### src/rtl/cpu_pkg.sv
// Shared CPU definitions for the branch prediction path.
//   - 2-bit saturating counter encodings and the allocation value
//   - default PC width (PCs are word addresses)
//   - saturating increment/decrement helpers for the 2-bit counters
package cpu_pkg;

  localparam int PC_W_DEFAULT = 32;

  localparam logic [1:0] CTR_SNT   = 2'b00;  // strong not-taken
  localparam logic [1:0] CTR_WNT   = 2'b01;  // weak not-taken
  localparam logic [1:0] CTR_WT    = 2'b10;  // weak taken
  localparam logic [1:0] CTR_ST    = 2'b11;  // strong taken
  localparam logic [1:0] CTR_ALLOC = CTR_WT; // fresh entries start weakly taken

  // Counters saturate at the ends; they never wrap.
  function automatic logic [1:0] sat_inc2(input logic [1:0] ctr);
    return (ctr == CTR_ST) ? CTR_ST : ctr + 2'd1;
  endfunction

  function automatic logic [1:0] sat_dec2(input logic [1:0] ctr);
    return (ctr == CTR_SNT) ? CTR_SNT : ctr - 2'd1;
  endfunction

endpackage

### src/rtl/bp_stats.sv
// Prediction statistics for the on-board display.
// Ports:
//   clk        system clock
//   srst       synchronous active-high reset, clears both counters
//   en         a control instruction resolved this cycle
//   hit        that instruction was predicted correctly
//   cnt_branch number of resolved control instructions (wraps)
//   cnt_hit    number of correctly predicted ones (wraps)
module bp_stats (
  input  logic        clk,
  input  logic        srst,
  input  logic        en,
  input  logic        hit,
  output logic [31:0] cnt_branch,
  output logic [31:0] cnt_hit
);

  logic [31:0] cnt_branch_reg;
  logic [31:0] cnt_hit_reg;
  logic [31:0] cnt_branch_next;
  logic [31:0] cnt_hit_next;

  always_comb begin
    cnt_branch_next = cnt_branch_reg;
    cnt_hit_next    = cnt_hit_reg;
    if (en) begin
      cnt_branch_next = cnt_branch_reg + 32'd1;
      if (hit) begin
        cnt_hit_next = cnt_hit_reg + 32'd1;
      end
    end
  end

  always_ff @(posedge clk) begin
    if (srst) begin
      cnt_branch_reg <= 32'd0;
      cnt_hit_reg    <= 32'd0;
    end else begin
      cnt_branch_reg <= cnt_branch_next;
      cnt_hit_reg    <= cnt_hit_next;
    end
  end

  assign cnt_branch = cnt_branch_reg;
  assign cnt_hit    = cnt_hit_reg;

endmodule

### src/rtl/branch_predictor.sv
// Dynamic branch predictor: direct-mapped BTB with a 2-bit saturating
// counter per entry, trained from EX, with misprediction detection and
// prediction statistics.
// Ports:
//   clk, rst        clock and synchronous active-high reset
//   halt            CPU halted: freezes table and statistics
//   pc_if           PC being fetched
//   pred_taken      predicted taken (hit and counter MSB set)
//   pred_target     predicted next PC (stored target or pc_if+1)
//   ex_valid        EX holds a real branch/jump
//   ex_pc           PC of the EX instruction
//   ex_taken        resolved direction
//   ex_target       resolved target
//   ex_pred_taken   prediction made for this instruction at fetch
//   ex_pred_target  predicted target made for this instruction at fetch
//   mispredict      flush request
//   fix_pc          PC to refetch on a flush
//   cnt_branch      resolved control instructions
//   cnt_hit         correctly predicted control instructions
module branch_predictor
  import cpu_pkg::*;
#(
  parameter int IDX_W = 3,
  parameter int PC_W  = PC_W_DEFAULT
) (
  input  logic            clk,
  input  logic            rst,
  input  logic            halt,
  input  logic [PC_W-1:0] pc_if,
  output logic            pred_taken,
  output logic [PC_W-1:0] pred_target,
  input  logic            ex_valid,
  input  logic [PC_W-1:0] ex_pc,
  input  logic            ex_taken,
  input  logic [PC_W-1:0] ex_target,
  input  logic            ex_pred_taken,
  input  logic [PC_W-1:0] ex_pred_target,
  output logic            mispredict,
  output logic [PC_W-1:0] fix_pc,
  output logic [31:0]     cnt_branch,
  output logic [31:0]     cnt_hit
);

  localparam int DEPTH = 1 << IDX_W;
  localparam int TAG_W = PC_W - IDX_W;

  // Flattened views of the per-entry registers for the read ports.
  logic [DEPTH-1:0]                 valid_vec;
  logic [DEPTH-1:0][TAG_W-1:0]      tag_vec;
  logic [DEPTH-1:0][PC_W-1:0]       target_vec;
  logic [DEPTH-1:0][1:0]            ctr_vec;

  // Fetch-side lookup (combinational, reads pre-edge contents).
  logic [IDX_W-1:0] if_idx;
  logic [TAG_W-1:0] if_tag;
  logic             if_hit;

  assign if_idx = pc_if[IDX_W-1:0];
  assign if_tag = pc_if[PC_W-1:IDX_W];
  assign if_hit = valid_vec[if_idx] && (tag_vec[if_idx] == if_tag);

  assign pred_taken  = if_hit && ctr_vec[if_idx][1];
  assign pred_target = pred_taken ? target_vec[if_idx] : pc_if + PC_W'(1);

  // EX-side lookup used for training.
  logic [IDX_W-1:0] ex_idx;
  logic [TAG_W-1:0] ex_tag;
  logic             ex_hit;
  logic             ex_active;
  logic             wr_en;
  logic [1:0]       ctr_next;
  logic [PC_W-1:0]  target_next;

  assign ex_idx    = ex_pc[IDX_W-1:0];
  assign ex_tag    = ex_pc[PC_W-1:IDX_W];
  assign ex_hit    = valid_vec[ex_idx] && (tag_vec[ex_idx] == ex_tag);
  assign ex_active = ex_valid && !halt;

  // A not-taken miss leaves the table alone; everything else writes the slot.
  assign wr_en = ex_active && (ex_hit || ex_taken);

  always_comb begin
    ctr_next    = CTR_ALLOC;
    target_next = ex_target;
    if (ex_hit) begin
      if (ex_taken) begin
        ctr_next    = sat_inc2(ctr_vec[ex_idx]);
        target_next = ex_target;
      end else begin
        ctr_next    = sat_dec2(ctr_vec[ex_idx]);
        target_next = target_vec[ex_idx];
      end
    end
  end

  generate
    for (genvar gi = 0; gi < DEPTH; gi++) begin : g_entry
      logic             valid_reg;
      logic [TAG_W-1:0] tag_reg;
      logic [PC_W-1:0]  target_reg;
      logic [1:0]       ctr_reg;

      // Tag and target carry no reset: they are ignored while valid is low.
      always_ff @(posedge clk) begin
        if (rst) begin
          valid_reg <= 1'b0;
          ctr_reg   <= CTR_SNT;
        end else if (wr_en && (ex_idx == IDX_W'(gi))) begin
          valid_reg  <= 1'b1;
          tag_reg    <= ex_tag;
          target_reg <= target_next;
          ctr_reg    <= ctr_next;
        end
      end

      assign valid_vec[gi]  = valid_reg;
      assign tag_vec[gi]    = tag_reg;
      assign target_vec[gi] = target_reg;
      assign ctr_vec[gi]    = ctr_reg;
    end
  endgenerate

  // Wrong direction, or right "taken" guess to the wrong place.
  assign mispredict = ex_active &&
                      ((ex_taken != ex_pred_taken) ||
                       (ex_taken && ex_pred_taken && (ex_target != ex_pred_target)));
  assign fix_pc     = ex_taken ? ex_target : ex_pc + PC_W'(1);

  bp_stats u_stats (
    .clk        (clk),
    .srst       (rst),
    .en         (ex_active),
    .hit        (!mispredict),
    .cnt_branch (cnt_branch),
    .cnt_hit    (cnt_hit)
  );

endmodule

### config.mk
export PLATFORM = asap7
export DESIGN_NAME = branch_predictor
export DESIGN_NICKNAME = d
export VERILOG_FILES = /design/src/rtl/cpu_pkg.sv /design/src/rtl/bp_stats.sv /design/src/rtl/branch_predictor.sv
export SDC_FILE = /design/constraint.sdc
export NUM_CORES = 1
export LEC_CHECK = 0
export ABC_AREA = 1
export BUFFER_PORTS_ARGS = -buffer_cell BUFx4_ASAP7_75t_R
export CAP_MARGIN = 20
export CELL_PAD_IN_SITES_DETAIL_PLACEMENT = 1
export CELL_PAD_IN_SITES_GLOBAL_PLACEMENT = 1
export CORE_ASPECT_RATIO = 1.5
export CORE_MARGIN = 1
export CORE_UTILIZATION = 53
export CORNER = WC
export DETAILED_ROUTE_END_ITERATION = 16
export PLACE_DENSITY_LB_ADDON = 0.1
export SLEW_MARGIN = 20
export SYNTH_ARGS = -nofsm -noshare
export SYNTH_HDL_FRONTEND = slang
export SYNTH_HIERARCHICAL = 1
export SYNTH_MINIMUM_KEEP_SIZE = 0
export SYNTH_SLANG_ARGS = --single-unit
### constraint.sdc
# times in ps, capacitances in fF
create_clock -name clk -period 1770 [get_ports clk]
set_input_delay 265.5 -clock clk [delete_from_list [all_inputs] [get_ports clk]]
set_output_delay 265.5 -clock clk [all_outputs]
set_load 1 [all_outputs]
### asap7_excerpts/config.mk
# Excerpt of asap7/config.mk
# The design's config.mk overrides what is set with ?=.
export DONT_USE_CELLS          = *x1p*_ASAP7* *xp*_ASAP7*
export DONT_USE_CELLS          += SDF* ICG*
export IO_PLACER_H             ?= M4
export IO_PLACER_V             ?= M5
export PLACE_DENSITY ?= 0.60
export MIN_ROUTING_LAYER       ?= M2
export MIN_CLK_ROUTING_LAYER   ?= M4
export MAX_ROUTING_LAYER       ?= M7
### asap7_excerpts/tech.lef
# Excerpt of asap7/lef/asap7_tech_1x_201209.lef
LAYER M2
  TYPE ROUTING ;
  DIRECTION HORIZONTAL ;
  WIDTH 0.018 ;
  PITCH 0.045 0.036 ;
END M2
LAYER M3
  TYPE ROUTING ;
  DIRECTION VERTICAL ;
  PITCH 0.036 ;
  WIDTH 0.018 ;
END M3
LAYER M4
  TYPE ROUTING ;
  DIRECTION HORIZONTAL ;
  PITCH 0.048 ;
  WIDTH 0.024 ;
END M4
LAYER M5
  TYPE ROUTING ;
  DIRECTION VERTICAL ;
  PITCH 0.048 ;
  WIDTH 0.024 ;
END M5
LAYER M6
  TYPE ROUTING ;
  DIRECTION HORIZONTAL ;
  PITCH 0.064 ;
  WIDTH 0.032 ;
END M6
LAYER M7
  TYPE ROUTING ;
  DIRECTION VERTICAL ;
  PITCH 0.064 ;
  WIDTH 0.032 ;
  TYPE ROUTING ;
  DIRECTION VERTICAL ;
END M7
# Excerpt of asap7/lef/asap7sc7p5t_28_R_1x_220121a.lef
SITE asap7sc7p5t
  CLASS CORE ;
  SIZE 0.054 BY 0.270 ;
END asap7sc7p5t
### asap7_excerpts/setRC.tcl
# Excerpt of asap7/setRC.tcl
# kohm/um and fF/um, for estimates until the routed wires are extracted.
set_layer_rc -layer M2 -resistance 4.62311E-02 -capacitance 1.84542E-01
set_layer_rc -layer M3 -resistance 3.63251E-02 -capacitance 1.53955E-01
set_layer_rc -layer M4 -resistance 2.03083E-02 -capacitance 1.89434E-01
set_layer_rc -layer M5 -resistance 1.93005E-02 -capacitance 1.71593E-01
set_layer_rc -layer M6 -resistance 1.18619E-02 -capacitance 1.76146E-01
set_layer_rc -layer M7 -resistance 1.25311E-02 -capacitance 1.47030E-01
set_wire_rc -signal -resistance 3.23151E-02 -capacitance 1.73323E-01
set_wire_rc -clock -resistance 5.13971E-02 -capacitance 1.44549E-01
### asap7_excerpts/cells.lib
/* Parts of the Liberty data used for synthesis and timing (excerpt, values as in the source). It
   holds, for a selection of cell families, the type with the most instances after synthesis of run
   1. Some cells of the worst setup path after layout of run 1 are included. Some of that path's
   arcs have their delay table, in full. Further tables are examples, with their first few index
   points only. Units and nominal conditions, the same in each file, are given once. Other cells,
   attributes and tables are omitted. */
/* asap7/lib/NLDM/asap7sc7p5t_INVBUF_RVT_SS_nldm_220122.lib.gz */
library (asap7sc7p5t_INVBUF_RVT_SS_nldm_211120) {
  delay_model : table_lookup;
  capacitive_load_unit (1,ff);
  leakage_power_unit : "1pW";
  time_unit : "1ps";
  voltage_unit : "1V";
  nom_temperature : 100;
  nom_voltage : 0.63;
  operating_conditions (PVT_0P63V_100C) {
    process : 1;
    temperature : 100;
    voltage : 0.63;
  }
  cell (INVx1_ASAP7_75t_R) {
    area : 0.04374;
    leakage_power () {
      value : 707.158;
    }
    pin (Y) {
      direction : output;
      function : "!A";
    }
    pin (A) {
      direction : input;
      capacitance : 0.578766;
      rise_capacitance : 0.578766;
      fall_capacitance : 0.578112;
    }
  }
}
/* asap7/lib/NLDM/asap7sc7p5t_OA_RVT_SS_nldm_211120.lib.gz */
library (asap7sc7p5t_OA_RVT_SS_nldm_211120) {
  power_lut_template (power_template_7x7_x1) {
    variable_1 : input_transition_time;
    variable_2 : total_output_net_capacitance;
  }
  cell (OAI21x1_ASAP7_75t_R) {
    area : 0.11664;
    leakage_power () {
      value : 1909.21;
    }
    pin (Y) {
      direction : output;
      function : "(!A1 * !A2) + (!B)";
      internal_power () {
        related_pin : "B";
        when : "(!A1 * A2)";
        rise_power (power_template_7x7_x1) {
          index_1 ("5, 10, 20");
          index_2 ("0.72, 1.44, 2.88");
          values ( \
            "0.260313, 0.26357, 0.266428", \
            "0.255686, 0.258936, 0.263544", \
            "0.249446, 0.253824, 0.256895" \
          );
        }
      }
    }
    pin (A1) {
      direction : input;
      capacitance : 1.02824;
      rise_capacitance : 1.02824;
      fall_capacitance : 1.01848;
    }
    pin (A2) {
      direction : input;
      capacitance : 0.874367;
      rise_capacitance : 0.874367;
      fall_capacitance : 0.872499;
    }
    pin (B) {
      direction : input;
      capacitance : 1.16756;
      rise_capacitance : 1.16664;
      fall_capacitance : 1.16756;
    }
  }
}
/* asap7/lib/NLDM/asap7sc7p5t_SEQ_RVT_SS_nldm_220123.lib */
library (asap7sc7p5t_SEQ_RVT_SS_nldm_220123) {
  power_lut_template (passive_power_template_7x1) {
    variable_1 : input_transition_time;
  }
  cell (DFFHQNx1_ASAP7_75t_R) {
    area : 0.2916;
    leakage_power () {
      value : 3148.24;
    }
    pin (QN) {
      direction : output;
      function : "IQN";
    }
    pin (CLK) {
      direction : input;
      capacitance : 0.446638;
      rise_capacitance : 0.446567;
      fall_capacitance : 0.446638;
      internal_power () {
        when : "(!D * !QN)";
        fall_power (passive_power_template_7x1) {
          index_1 ("5, 10");
          values ( \
            "0.451302, 0.449199" \
          );
        }
      }
    }
    pin (D) {
      direction : input;
      capacitance : 0.524726;
      rise_capacitance : 0.524726;
      fall_capacitance : 0.518657;
    }
    ff (IQN,IQNN) {
      clocked_on : "CLK";
      next_state : "!D";
    }
  }
}
/* asap7/lib/NLDM/asap7sc7p5t_SIMPLE_RVT_SS_nldm_211120.lib.gz */
library (asap7sc7p5t_SIMPLE_RVT_SS_nldm_211120) {
  lu_table_template (delay_template_7x7_x1) {
    variable_1 : input_net_transition;
    variable_2 : total_output_net_capacitance;
  }
  cell (AND2x2_ASAP7_75t_R) {
    area : 0.08748;
    pin (Y) {
      direction : output;
      function : "(A * B)";
      timing () {
        related_pin : "B";
        timing_sense : positive_unate;
        timing_type : combinational;
        cell_rise (delay_template_7x7_x1) {
          index_1 ("5, 10, 20, 40, 80, 160, 320");
          index_2 ("1.44, 2.88, 5.76, 11.52, 23.04, 46.08, 92.16");
          values ( \
            "27.9971, 33.6814, 43.6938, 62.556, 99.6417, 173.513, 321.044", \
            "29.6422, 35.3243, 45.3045, 64.2141, 101.282, 175.126, 322.664", \
            "32.8624, 38.5289, 48.544, 67.4141, 104.511, 178.392, 325.949", \
            "39.1545, 44.7979, 54.791, 73.6516, 110.788, 184.788, 332.309", \
            "48.3686, 54.1786, 64.3634, 83.3068, 120.4, 194.307, 341.884", \
            "61.0362, 67.081, 77.093, 96.362, 133.583, 207.427, 354.98", \
            "77.367, 84.0879, 94.6544, 113.627, 150.68, 225.064, 372.528" \
          );
        }
      }
    }
    pin (A) {
      direction : input;
      capacitance : 0.447496;
      rise_capacitance : 0.447496;
      fall_capacitance : 0.437154;
    }
    pin (B) {
      direction : input;
      capacitance : 0.490388;
      rise_capacitance : 0.489888;
      fall_capacitance : 0.490388;
    }
  }
  cell (NAND2x1_ASAP7_75t_R) {
    area : 0.08748;
    leakage_power () {
      value : 1019.9;
    }
    pin (Y) {
      direction : output;
      function : "(!A) + (!B)";
      timing () {
        related_pin : "A";
        timing_sense : negative_unate;
        timing_type : combinational;
        cell_rise (delay_template_7x7_x1) {
          index_1 ("5, 10, 20, 40, 80, 160, 320");
          index_2 ("0.72, 1.44, 2.88, 5.76, 11.52, 23.04, 46.08");
          values ( \
            "15.0962, 19.883, 29.2549, 47.7918, 84.6969, 158.391, 305.688", \
            "16.7544, 21.5823, 30.9931, 49.4975, 86.3887, 160.096, 307.408", \
            "20.3222, 25.1208, 34.5319, 53.1347, 90.0094, 163.691, 310.89", \
            "27.0473, 32.5429, 42.1174, 60.3528, 97.3364, 171.251, 318.23", \
            "36.5192, 44.0199, 56.3233, 75.6876, 112.783, 186.234, 333.076", \
            "49.6106, 59.9014, 76.6312, 102.907, 143.096, 216.843, 363.528", \
            "67.8863, 81.7722, 104.887, 140.586, 195.538, 278.349, 425.004" \
          );
        }
      }
    }
    pin (A) {
      direction : input;
      capacitance : 0.924899;
      rise_capacitance : 0.924899;
      fall_capacitance : 0.89242;
    }
    pin (B) {
      direction : input;
      capacitance : 0.924444;
      rise_capacitance : 0.924352;
      fall_capacitance : 0.924444;
    }
  }
  cell (NOR2x1_ASAP7_75t_R) {
    area : 0.08748;
    leakage_power () {
      value : 1352.53;
    }
    pin (Y) {
      direction : output;
      function : "(!A * !B)";
    }
    pin (A) {
      direction : input;
      capacitance : 0.940205;
      rise_capacitance : 0.913092;
      fall_capacitance : 0.940205;
    }
    pin (B) {
      direction : input;
      capacitance : 0.955654;
      rise_capacitance : 0.955654;
      fall_capacitance : 0.953931;
    }
  }
}
# Word level (Yosys, flattened, before mapping)
# Index checks and enable logic that the tools add are counted.
[totals]
register_bits = 576
in_bits = 134
output_inout_bits = 130
elab_cells = 110
[op_classes]
addsub = 6
magnitude_cmp = 2
n_eq_ne = 12
n_mux = 24
bitwise_logic = 2
n_reduce_logical = 30
[ops]
columns = ["operator", "count"]
rows = [
  ["binary-select mux 32 bit (select 3 bit)", 2],
  ["2-to-1 mux 32 bit", 6],
  ["binary-select mux 29 bit (select 3 bit)", 2],
  ["adder 32 x 1 -> 32 bit, second input constant", 4],
  ["== test 29 bit", 2],
  ["2-to-1 mux 29 bit", 2],
  ["inequality test 32 bit", 1],
  ["AND reduction 2 bit", 9],
  ["logical AND 1 bit", 16],
  ["binary-select mux 2 bit (select 3 bit)", 2],
  ["== test 3 bit, second input constant", 4],
  ["2-to-1 mux 2 bit", 6],
  ["< comparator 3 x 4 -> 1 bit, second input constant", 2],
  ["binary-select mux 1 bit (select 3 bit)", 2],
  ["== test 3 x 2 -> 1 bit, second input constant", 2],
  ["== test 3 x 1 -> 1 bit, second input constant", 1],
  ["zero test 3 bit", 1],
  ["adder 2 x 1 -> 2 bit, second input constant", 1],
  ["== test 2 bit, second input constant", 1],
  ["zero test 2 bit", 1],
  ["logical OR 1 bit", 2],
  ["2-to-1 mux 1 bit", 2],
  ["inverter 1 bit", 2],
  ["subtractor 2 x 1 -> 2 bit, second input constant", 1],
  ["other kinds (2)", 2],
]

# Depth between registers and ports, before layout
# Gate-level depths: netlist of run 1.
[logic_depth]
depth_word = 8
ltp_mapped = 20
depth_no_buf = 16

# Cells and area by module
# The synthesis of run 1 kept the hierarchy.
[by_module_without_submodules]
columns = ["mod", "n_inst", "cells_each", "area_each_um2", "seq_area_each_um2"]
rows = [
  ["branch_predictor", 1, 4859, 583.652, 149.299],
  ["bp_stats", 1, 560, 64.677, 18.662],
]

# Worst setup path before layout of run 1
# Ideal clock, no wire load.
[synth_path]
path_type = "input port to output port"
startpoint = "input ex_pc[2]"
endpoint = "output fix_pc[21]"
t_arrival_ps = 819.4
t_required_ps = 1504.5
setup_slack_ps = 685.1
path_stages = 13
path_buffers = 3
path_cell_list = "BUFx2 INVx2 BUFx4f BUFx4f NOR2x1 AND3x1 AND3x1 AND3x2 NAND2x1 NOR2x1 AND4x1 AO21x1 OAI22x1"
[synth_via]
elab_chain_len = 2
[synth_lines]
columns = ["item", "line", "text"]
rows = [
  ["start, declared", "branch_predictor.sv:33", "input logic [PC_W-1:0] ex_pc,"],
  ["adder 32 x 1 -> 32 bit", "branch_predictor.sv:127", "assign fix_pc = ex_taken ? ex_target : ex_pc + PC_W'(1);"],
  ["2-to-1 mux 32 bit", "branch_predictor.sv:127", ""],
  ["end, declared", "branch_predictor.sv:39", "output logic [PC_W-1:0] fix_pc,"],
]
# No other way between the ends.

# Worst setup path after layout of run 1
[layout_path]
startpoint = "input pc_if[1]"
endpoint = "output pred_target[27]"
[layout_via]
elab_chain_len = 6
elab_cells_between_ends = 13
classes_between = "1 x add/sub; 1 x eq/ne; 9 x mux; 2 x reduce/logical"
[layout_lines]
columns = ["item", "line", "text"]
rows = [
  ["start, declared", "branch_predictor.sv:29", "input logic [PC_W-1:0] pc_if,"],
  ["branches (longest 5 deep; another with adder 32 x 1 -> 32 bit)", "-", ""],
  ["2-to-1 mux 32 bit (*)", "branch_predictor.sv:63", "assign pred_target = pred_taken ? target_vec[if_idx] : pc_if + PC_W'(1);"],
  ["end, declared", "branch_predictor.sv:31", "output logic [PC_W-1:0] pred_target,"],
]
# Every way passes the cells marked *. The select of a mux whose other input is x is not followed.

# The excerpt's cells in the synthesized netlist of run 1
[synth_cell_usage]
columns = ["cell", "count", "total_area_um2"]
rows = [
  ["OAI21x1", 1292, 150.699],
  ["INVx1", 817, 35.736],
  ["DFFHQNx1", 576, 167.962],
  ["NOR2x1", 522, 45.665],
  ["NAND2x1", 340, 29.743],
  ["AND2x2", 78, 6.823],
  ["other types (42)", 1794, 211.702],
  ["all cells", 5419, 648.329],
]

# Slew, load and delay along the final worst setup path of run 1
# Extracted parasitics: loads include the wires, and delays are computed at the effective capacitance, not at the whole load.
[layout_path_start]
path_type = "input port to output port"
port_arrival_ps = 265.5
[layout_path_arcs]
columns = ["cell", "arc", "edge_in_out", "wire_delay_in_ps", "in_slew_ps", "load_cap_fF", "arc_delay_ps"]
rows = [
  ["BUFx4", "A->Y", "rise->rise", 0.0, 0.1, 23.63, 60.6],
  ["AND2x2", "B->Y", "rise->rise", 12.1, 108.1, 27.90, 136.3],
  ["BUFx5", "A->Y", "rise->rise", 2.5, 219.2, 36.42, 115.9],
  ["AO22x1", "A2->Y", "rise->rise", 19.6, 139.9, 1.20, 67.5],
  ["OAI21x1", "A1->Y", "rise->fall", 0.1, 30.1, 1.35, 19.5],
  ["NAND2x1", "A->Y", "fall->rise", 0.2, 56.5, 6.00, 67.1],
  ["XOR2x2", "A->Y", "rise->rise", 3.3, 103.6, 1.28, 51.7],
  ["INVx1", "A->Y", "rise->fall", 0.1, 20.4, 1.20, 16.0],
  ["NAND2x1", "B->Y", "fall->rise", 0.2, 17.2, 1.03, 18.6],
  ["NOR2x1", "A->Y", "rise->fall", 0.1, 27.9, 0.59, 19.1],
  ["AND2x2", "A->Y", "fall->fall", 0.0, 17.3, 2.28, 36.6],
  ["NAND3x1", "C->Y", "fall->rise", 0.2, 19.8, 4.92, 52.9],
  ["NOR2x2", "A->Y", "rise->fall", 1.3, 90.2, 28.92, 104.7],
  ["OAI21x1", "A2->Y", "fall->rise", 8.3, 176.2, 1.44, 45.4],
  ["BUFx4", "A->Y", "rise->rise", 0.3, 59.8, 1.18, 49.6],
]
[layout_capture]
t_arrival_ps = 1175.4
t_required_ps = 1504.5
setup_slack_ps = 329.1

==> results of run 1 <==
==> routing by layer <==
layer,up-vias,track usage (%)
M1,18000,-
M2,29400,35.1
M3,3357,43.3
M4,520,3.15
M5,2,7.35
M6,2,0
M7,-,0
==> cell families (layout without fill, tap and decap cells) <==
kind of cell	after synthesis	count (layout)
xor gates and xnor gates	67	67
DFF	576	576
and+or+nand+nor	1323	1323
adders and majority gates	2	2
buffers and inverters	1239	1286
AOI/OAI and AO/OA	2212	2212
==> path summary, 6_finish.rpt <==
path                                           startpoint                        end  cells past startpoint  slack (ps)
worst max-delay path                             pc_if[1]            pred_target[27]                     15         329
worst max register to register       g_entry[7].valid_reg   g_entry[0].target_reg[3]                     16         787
worst min register to register  g_entry[2].target_reg[25]  g_entry[2].target_reg[25]                      3          92
worst min-delay path            g_entry[2].target_reg[25]  g_entry[2].target_reg[25]                      3          92
==> cell usage in the layout, fill, tap and decap left out, types with 18 or more instances in the layout <==
master    synthesis  layout
AO221x1          60      60
NOR3x1           61      61
AO21x1           89      89
DFFHQNx1        576     576
OAI21x1        1292    1292
NOR2x1          522     522
AND2x2           78      78
XOR2x2           58      58
OR3x1            28      28
NAND2x2          18      18
AOI21x1         194     194
AO22x1          189     189
BUFx5            13      30
OA22x2           24      24
BUFx4            13     258
BUFx24            0      36
BUFx2           230      48
NAND3x1         126     126
AND3x1           80      80
BUFx3            49      24
INVx1           817     814
OA21x2          326     326
NAND2x1         340     340
==> worst min-delay path: stages, from the launching register on <==
cell and delay, ps:
DFFHQNx1 71, INVx1 18, OAI21x1 13, OAI21x1 10
==> area by class of cell <==
type,count,share of cell area (%)
Sequential cell,576,24.6
Clock inverter,12,0.250
Tap cell,396,1.69
Multi-Input combinational cell,3604,59.1
Clock buffer,50,2.60
Inverter,832,5.42
Timing Repair Buffer,392,6.34
==> power breakdown <==
group	total, mW	internal [mW]	switching [mW]
Sequential	0.380	0.362	0.0165
Combinational	0.267	0.0977	0.163
Clock	0.301	0.180	0.121
Total	0.948	0.640	0.300
==> results by group, run 1 <==
Run status
  – Status: complete, no violations

STA
  – Max_slew headroom: 10.3%
  – Final period utilization: 81.4%
  – Clk_skew: 13.6 ps
  – RSZ-0062 raised after global routing: false
  – Fmax: 0.694 GHz
  – Setup_tns: 0 ps
  – # setup viols final: 0
  – Final setup margin: 329 ps
  – Worst hold margin: 92.2 ps
  – Slew @ Worst Pin: 287 ps
  – Pins over their slew limit: 0
  – Final worst path period need: 1441 ps
  – Final Hold Viols: 0

Yosys
  – Post-synthesis simple-gate area fraction: 20.9%
  – Count leader, synth: OAI21x1
  – Yosys warnings: 33
  – Adder-Cell Fraction of Synth Area: 0.0405%
  – Complex-gate fraction of the synthesized area: 39.7%
  – XOR/XNOR Fraction of Synth Area: 1.66%
  – Ys async rst share: 0%
  – Mapped cell area: 648 µm²
  – Cells after Synth: 5419
  – Mapped Nets: 5553
  – Syn avg cell area: 0.120 µm²
  – Largest cells by area after synthesis: DFFHQNx1, OAI21x1, NOR2x1
  – Cell taking the most area after synthesis: DFFHQNx1
  – Ys flop type: DFFHQNx1
  – Synth cell types: 48
  – Top cell type's share of synthesized area: 25.9%
  – Largest family of logic cells by synthesized area: compound AO/OA/AOI/OAI gates
  – #FFs+latches synth: 576
  – Most instantiated cells after synthesis: OAI21x1, INVx1, DFFHQNx1
  – Sequential share of the synthesized area: 25.9%

Routing
  – Post-DRT Antenna Nets: 0
  – Via count: 51300
  – Pre-antenna DRT Iters: 5
  – Via/cell ratio: 8.76
  – Routed wl M3: 11700 µm
  – M4 WL: 2020 µm
  – DRT M2 WL: 6470 µm
  – DRC violations left: 0
  – Routed len/inst: 3.68 µm
  – Routed WL: 21600 µm
  – DR iter-0 viols: 816

Finish
  – Area growth from synthesis to layout: 5.35%
  – Core Util, Final: 56.2%
  – Nets: 5575
  – Antenna diodes: 0
  – Share of layout cells above drive strength 1: 18.9%
  – Area of the multi-input gates: 404 µm²
  – Filler cell count: 8895
  – Largest register FFs: 256
  – Storage element area: 168 µm²
  – Post-route insts no fill: 5862
  – Post-layout instance area: 683 µm²

Floorplanning
  – Num rows: 158
  – # IOs: 264
  – Die footprint: 0.00137 mm²
  – Chip width: 30.6 µm
  – Initial Utilization: 53.3%
  – Chip height: 44.8 µm
  – Area of the core: 0.00122 mm²

CTS
  – Clock root buffer master: BUFx16f
  – Post-CTS Setup Bufs: 0
  – CTS Buffer Depth: 3
  – Num CTS Buffers: 35
  – Clk sinks: 576
  – Clock Pin Slew Worst Setup and Hold Paths: 21 ps
  – Clock Latency Late Sink: 121 ps
  – CTS tree: built
  – Max H-tree Level: 2
  – Hold buffers post-CTS: 0
  – PostCTS Resize Cnt: 0

Place
  – Placed Cells: 5781
  – Final Wtd Congestion: 0.629
  – Post-DP HPWL: 15100 µm
  – Setup WS pre-CTS: 350 ps
  – Placed instance area: 658 µm²
  – Port bufs: 263

Global route
  – Total track usage: 18.5%
  – Vias in the first global route: 46300
  – Largest net degree at the start of global routing: 88
  – Gr ovfl total: 0
  – First-pass GRT wire length: 30000 µm

Power
  – Total power divided by cell area: 1390 mW/mm²
  – Power, Total: 948 µW
  – Highest ir drop seen on vdd: 0.989 mV
  – Leak Pwr: 8080 nW

Min path
  – Worst Hold Class: reg -> reg

Worst setup path
  – Worst path bufs/invs: 4
  – Setup CP Type: in -> out
  – Worst Path Arrival: 1175 ps
  – Endpoint class of the critical path: output pin
  – Slowest cell on crit path: AND2x2
  – Max Fanout on Critical Path: 42
  – Critical path required time: 1505 ps
  – Crit-path max cell delay: 136 ps
  – Worst-path cell chain: BUFx4, AND2x2, BUFx5, AO22x1, OAI21x1, NAND2x1, XOR2x2, INVx1, NAND2x1, NOR2x1, AND2x2, NAND3x1, NOR2x2, OAI21x1, BUFx4
  – CP startpoint kind: primary input
  – CP top delay family: simple AND/OR/NAND/NOR gates

Job
  – Max_cap viols: 0
Note: power is estimated with default switching activity, not from simulation.
==> run 2, diff against run 1 <==
--- a/config.mk
+++ b/config.mk
@@ -5,14 +5,14 @@
 export SDC_FILE = /design/constraint.sdc
 export NUM_CORES = 1
 export LEC_CHECK = 0
-export ABC_AREA = 1
+export ABC_AREA = 0
 export BUFFER_PORTS_ARGS = -buffer_cell BUFx4_ASAP7_75t_R
 export CAP_MARGIN = 20
 export CELL_PAD_IN_SITES_DETAIL_PLACEMENT = 1
 export CELL_PAD_IN_SITES_GLOBAL_PLACEMENT = 1
 export CORE_ASPECT_RATIO = 1.5
 export CORE_MARGIN = 1
-export CORE_UTILIZATION = 53
+export CORE_UTILIZATION = 49
 export CORNER = WC
 export DETAILED_ROUTE_END_ITERATION = 16
 export PLACE_DENSITY_LB_ADDON = 0.1
==> constraint.sdc (replaced) <==
# times in ps, capacitances in fF
create_clock -name clk -period 1400 [get_ports clk]
set_input_delay 210 -clock clk [delete_from_list [all_inputs] [get_ports clk]]
set_output_delay 210 -clock clk [all_outputs]
set_load 1 [all_outputs]
==> run 2 against run 1 <==
Against the previous run: sequential power increased by 33%; sequential cell count unchanged; clock power increased by 2%; largest cell class unchanged; wire length decreased by 22%; count of clock-buffer cells in the layout increased by 3; first-iteration DRC count increased by 17%; setup slack got worse by 270 ps; critical path type unchanged; core utilization decreased by 3.7 points.
==> results by group, run 2 <==
Place
  – Post-DP HPWL: 11800 µm (-22%)
  – Final Wtd Congestion: 0.648 (+3.0%)
  – Port bufs: 263 (unchanged)

STA
  – RSZ-0062 raised after global routing: false
  – Slew @ Worst Pin: 263 ps (-24.2 ps)
  – Fmax: 0.748 GHz
  – Max_slew headroom: 17.9% (+7.6 points)
  – Pins over their slew limit: 0 (unchanged)
  – Final Hold Viols: 0 (unchanged)
  – Final worst path period need: 1337 ps
  – Final period utilization: 95.5%
  – # setup viols final: 0 (unchanged)
  – Setup_tns: 0 ps (unchanged)
  – Clk_skew: 14.7 ps (+1.10 ps)

Floorplanning
  – # IOs: 264 (unchanged)
  – Area of the core: 0.00108 mm² (-11%)
  – Chip height: 42.5 µm (-5.2%)
  – Num rows: 149 (-5.7%)
  – Chip width: 29.0 µm (-5.1%)
  – Initial Utilization: 49.4% (-3.9 points)
  – Die footprint: 0.00123 mm² (-10%)

Routing
  – Routed wl M3: 8720 µm (-25%)
  – Routed len/inst: 3.42 µm (-7.1%)
  – DRT M2 WL: 5930 µm (-8.3%)
  – DRC violations left: 0 (unchanged)
  – Pre-antenna DRT Iters: 4 (-1)
  – Routed WL: 16800 µm (-22%)
  – Via/cell ratio: 8.60 (-1.7%)
  – Post-DRT Antenna Nets: 0 (unchanged)
  – Via count: 42300 (-18%)
  – DR iter-0 viols: 955 (+17%)
  – M4 WL: 1700 µm (-16%)

CTS
  – Clock Pin Slew Worst Setup and Hold Paths: 26 ps (+5 ps)
  – PostCTS Resize Cnt: 0 (unchanged)
  – CTS Buffer Depth: 3 (unchanged)
  – Post-CTS Setup Bufs: 0 (unchanged)
  – Hold buffers post-CTS: 0 (unchanged)
  – Max H-tree Level: 2 (unchanged)
  – CTS tree: built
  – Num CTS Buffers: 34 (-2.9%)
  – Clock Latency Late Sink: 138 ps (+17 ps)
  – Clk sinks: 576 (unchanged)
  – Clock root buffer master: BUFx8

Yosys
  – Largest family of logic cells by synthesized area: compound AO/OA/AOI/OAI gates
  – Cell taking the most area after synthesis: DFFHQNx1
  – Syn avg cell area: 0.119 µm² (-0.82%)
  – Synth cell types: 49 (+2.1%)
  – Largest cells by area after synthesis: DFFHQNx1, NAND2x1, OA21x2
  – Count leader, synth: NAND2x1
  – Top cell type's share of synthesized area: 31.4% (+5.5 points)
  – Post-synthesis simple-gate area fraction: 27.5% (+6.6 points)
  – Complex-gate fraction of the synthesized area: 28.2% (-11 points)
  – XOR/XNOR Fraction of Synth Area: 4.12% (+2.5 points)
  – #FFs+latches synth: 576 (unchanged)
  – Cells after Synth: 4513 (-17%)
  – Mapped cell area: 536 µm² (-17%)
  – Most instantiated cells after synthesis: NAND2x1, OA21x2, DFFHQNx1
  – Mapped Nets: 4647 (-16%)
  – Sequential share of the synthesized area: 31.4% (+5.5 points)
  – Ys flop type: DFFHQNx1
  – Yosys warnings: 33 (unchanged)
  – Adder-Cell Fraction of Synth Area: 0.0490% (+0.0085 points)
  – Ys async rst share: 0% (unchanged)

Worst setup path
  – Setup CP Type: in -> out
  – CP top delay family: simple AND/OR/NAND/NOR gates
  – Worst-path cell chain: BUFx8, BUFx6f, BUFx16f, OA211x2, OR3x1, AO33x2, AO221x1, OR5x1, OR5x1, OR4x1, AOI21x1, AOI21x1, BUFx4
  – Worst path bufs/invs: 4 (unchanged)
  – Critical path required time: 1190 ps (-315 ps)
  – Endpoint class of the critical path: output pin
  – CP startpoint kind: primary input
  – Max Fanout on Critical Path: 58 (+38%)
  – Worst Path Arrival: 1127 ps (-48 ps)
  – Crit-path max cell delay: 98 ps (-39 ps)
  – Slowest cell on crit path: OR4x1

Finish
  – Area growth from synthesis to layout: 6.14%
  – Nets: 4651 (-17%)
  – Largest register FFs: 256 (unchanged)
  – Antenna diodes: 0 (unchanged)
  – Commonest non-fill, non-tap cells in the layout: NAND2x1, OA21x2, DFFHQNx1, OA211x2, INVx1
  – Commonest non-fill, non-tap cell in the layout: NAND2x1
  – Share of layout cells above drive strength 1: 39.9% (+21 points)

Run status
  – Status: complete, no violations

Global route
  – Gr ovfl total: 0 (unchanged)
  – Vias in the first global route: 37700 (-19%)
  – Largest net degree at the start of global routing: 90 (+2.3%)
  – Total track usage: 15.8% (-2.6 points)
  – First-pass GRT wire length: 23600 µm (-21%)

Power
  – Power, Total: 1.09 mW (+15%)
  – Leak Pwr: 6970 nW (-14%)
  – Highest ir drop seen on vdd: 1.32 mV (+33%)
  – Total power divided by cell area: 1920 mW/mm² (+38%)

Min path
  – Worst Hold Class: reg -> reg

Job
  – Max_cap viols: 0 (unchanged)
## run 2: logic make-up after synthesis
group,count (synthesis)
flops,576
xor+xnor,137
compound gates,1411
fa+ha+maj,2
simple gates,1630
buf+inv,757
## run 2: through the flow
stage / hold slack [ps] / util (%) / instances / cell area [µm²] / worst slack [ps]
finish: 82.8 / 52.4 / 4914 / 568 / 62.9
global route: 86.5 / 52.4 / 4914 / 568 / 72.8
CTS: 83.6 / 52.3 / 4909 / 567 / 144
detailed placement: 83.4 / 51.0 / 4849 / 552 / 148
global placement: 82.5 / 51.0 / 4849 / 552 / 142
floorplan: 78.9 / - / 4513 / 536 / 301
## run 2: final timing paths
path / cells after the start / endpoint / startpoint / slack [ps]
worst min-delay path: 1 / g_entry[3].valid_reg / g_entry[3].valid_reg / 83
worst max register to register: 13 / g_entry[1].tag_reg[20] / g_entry[1].tag_reg[2] / 483
worst min register to register: 1 / g_entry[3].valid_reg / g_entry[3].valid_reg / 83
worst max-delay path: 13 / pred_target[3] / pc_if[1] / 63
## run 2: layer usage
metal / global-route usage (%) / part of all wire [%]
M2: 34.6 / 35
M7: 0 / 0
M5: 2.95 / 2.7
M6: 0 / 0
M3: 35.0 / 52
M4: 3.79 / 10
## run 2: final cells by class
cell class	instances	area [µm²]
clock inverters	7	0.860
repair buffers	353	37.3
fillers	7718	516
clock buffers	53	13.9
multi-input cells	3180	321
inverters	372	16.6
flip-flops and latches	576	168
well taps	373	10.9
## run 2: where the power goes
part / switching [mW] / total [mW] / internal (mW) / leakage (nW)
clock: 0.143 / 0.307 / 0.164 / 307
sequential: 0.0450 / 0.504 / 0.457 / 1850
combinational: 0.119 / 0.280 / 0.156 / 4810
==> run 3, diff against run 2 <==
--- a/config.mk
+++ b/config.mk
@@ -5,7 +5,7 @@
 export SDC_FILE = /design/constraint.sdc
 export NUM_CORES = 1
 export LEC_CHECK = 0
-export ABC_AREA = 0
+export ABC_AREA = 1
 export BUFFER_PORTS_ARGS = -buffer_cell BUFx4_ASAP7_75t_R
 export CAP_MARGIN = 20
 export CELL_PAD_IN_SITES_DETAIL_PLACEMENT = 1
==> run 3 against run 2 <==
Against the previous run: count of clock-buffer cells in the layout up 6; non-clock buffer count up 67; wire length up 32%; total power up 10%; setup slack better by 96 ps; sequential cell count unchanged; highest routed layer is now M6; critical path depth up 6; combinational power up 20%; die area up 20%; clock skew down 2.4 ps; sequential share of layout area down 5.0 points; critical endpoint is now pred_target[27].
==> results by group, run 3 (same netlist as run 1, synthesis figures left out) <==
STA
  – Final setup margin: 158 ps (+95.6 ps)
  – RSZ-0062 raised after global routing: false
  – Clk_skew: 12.2 ps (-2.44 ps)
  – Fmax: 0.805 GHz (+7.7%)
  – Slew @ Worst Pin: 266 ps (+3.08 ps)
  – # setup viols final: 0 (unchanged)
  – Final worst path period need: 1242 ps (-95.6 ps)
  – Pins over their slew limit: 0 (unchanged)
  – Final period utilization: 88.7% (-6.8 points)
  – Final Hold Viols: 0 (unchanged)
  – Max_slew headroom: 16.9% (-0.96 points)
  – Worst hold margin: 92.3 ps (+9.52 ps)
  – Setup_tns: 0 ps (unchanged)

Finish
  – Area growth from synthesis to layout: 5.64%
  – Commonest non-fill, non-tap cells in the layout: OAI21x1, INVx1, DFFHQNx1, NOR2x1, NAND2x1
  – Share of layout cells above drive strength 1: 19.3% (-21 points)
  – Nets: 5604 (+20%)
  – Largest register FFs: 256 (unchanged)
  – Commonest non-fill, non-tap cell in the layout: OAI21x1
  – Post-route insts no fill: 5905 (+20%)
  – Antenna diodes: 0 (unchanged)
  – Post-layout instance area: 685 µm² (+20%)

CTS
  – CTS Buffer Depth: 3 (unchanged)
  – Hold buffers post-CTS: 0 (unchanged)
  – Post-CTS Setup Bufs: 0 (unchanged)
  – Max H-tree Level: 2 (unchanged)
  – Num CTS Buffers: 36 (+5.9%)
  – Clock root buffer master: BUFx16f
  – Clock Pin Slew Worst Setup and Hold Paths: 22 ps (-4 ps)
  – CTS tree: built
  – Clk sinks: 576 (unchanged)
  – Clock Latency Late Sink: 117 ps (-21 ps)
  – PostCTS Resize Cnt: 0 (unchanged)

Place
  – Port bufs: 263 (unchanged)
  – Placed instance area: 662 µm² (+20%)
  – Post-DP HPWL: 15700 µm (+33%)
  – Setup WS pre-CTS: 177 ps (+29.0 ps)
  – Placed Cells: 5832 (+20%)
  – Final Wtd Congestion: 0.633 (-2.3%)

Power
  – Leak Pwr: 8130 nW (+17%)
  – Highest ir drop seen on vdd: 0.934 mV (-29%)
  – Total power divided by cell area: 1750 mW/mm² (-8.7%)

Worst setup path
  – CP startpoint kind: primary input
  – CP top delay family: buffers and inverters
  – Crit-path max cell delay: 107 ps (+10 ps)
  – Setup CP Type: in -> out
  – Critical path required time: 1190 ps (about the same)
  – Max Fanout on Critical Path: 62 (+6.9%)
  – Worst Path Arrival: 1032 ps (-96 ps)
  – Worst path bufs/invs: 8 (+4)
  – Slowest cell on crit path: BUFx3
  – Endpoint class of the critical path: output pin
  – Worst-path cell chain: BUFx4, INVx5, BUFx6f, BUFx3, OA21x2, OAI21x1, INVx1, OAI21x1, AO21x1, INVx1, NOR2x1, NAND2x1, NOR2x1, NAND2x1, NOR2x1, BUFx3, NAND3x1, OAI21x1, BUFx4

Run status
  – Status: complete, no violations

Min path
  – Worst Hold Class: reg -> reg

Routing
  – Via count: 51400 (+22%)
  – DR iter-0 viols: 733 (-23%)
  – Post-DRT Antenna Nets: 0 (unchanged)
  – Routed WL: 22200 µm (+32%)
  – Routed len/inst: 3.76 µm (+9.8%)
  – DRC violations left: 0 (unchanged)
  – Via/cell ratio: 8.71 (+1.2%)
  – Pre-antenna DRT Iters: 4 (unchanged)

Floorplanning
  – # IOs: 264 (unchanged)
  – Die footprint: 0.00148 mm² (+20%)
  – Chip height: 46.5 µm (+9.6%)
  – Initial Utilization: 49.4% (about the same)
  – Num rows: 164 (+10%)
  – Area of the core: 0.00131 mm² (+21%)
  – Chip width: 31.7 µm (+9.3%)

Global route
  – Vias in the first global route: 46200 (+22%)
  – Largest net degree at the start of global routing: 66 (-27%)
  – First-pass GRT wire length: 30800 µm (+30%)
  – Gr ovfl total: 0 (unchanged)
  – Total track usage: 17.6% (+1.8 points)

Job
  – Max_cap viols: 0 (unchanged)
-- run 3: stage by stage --
stage,util (%),power [mW]
final,52.2,1.20
after global routing,52.2,1.23
after CTS,51.9,1.20
after detailed placement,50.5,0.825
after global placement,50.5,0.822
after floorplan,-,0.766
-- run 3: metal layers --
layer  vias to the layer above  global-route usage (%)  wire (µm)
M1                       18100                       -          -
M2                       29800                    34.5       6970
M3                        3057                    41.8      12200
M4                         441                    2.98       1920
M5                           2                    5.23       1050
M6                           0                       0          3
M7                           -                       0          0
-- run 3: worst min-delay path: stages, from the launching register on --
cell and delay [ps]:
DFFHQNx1 71, INVx1 18, OAI21x1 13, OAI21x1 10
-- run 3: report_power, final --
group          switching (mW)  internal, mW  total, mW
Clock                   0.147         0.235      0.382
Sequential             0.0207         0.458      0.480
Combinational           0.208         0.123      0.337
Total                   0.376         0.816       1.20
-- run 3: worst paths after layout --
kind	from	slack, ps	end	cells past startpoint
worst min register to register	g_entry[6].target_reg[7]	92	g_entry[6].target_reg[7]	3
worst max-delay path	pc_if[1]	158	pred_target[27]	19
worst min-delay path	g_entry[6].target_reg[7]	92	g_entry[6].target_reg[7]	3
worst max register to register	g_entry[6].tag_reg[25]	517	g_entry[3].target_reg[12]	17
-- run 3: final cells by class --
type | count | area, µm²
Clock inverter | 3 | 0.248
Timing Repair Buffer | 420 | 45.1
Tap cell | 411 | 12.0
Multi-Input combinational cell | 3604 | 404
Clock buffer | 59 | 18.9
Fill cell | 9373 | 628
Sequential cell | 576 | 168
Inverter | 832 | 37.0
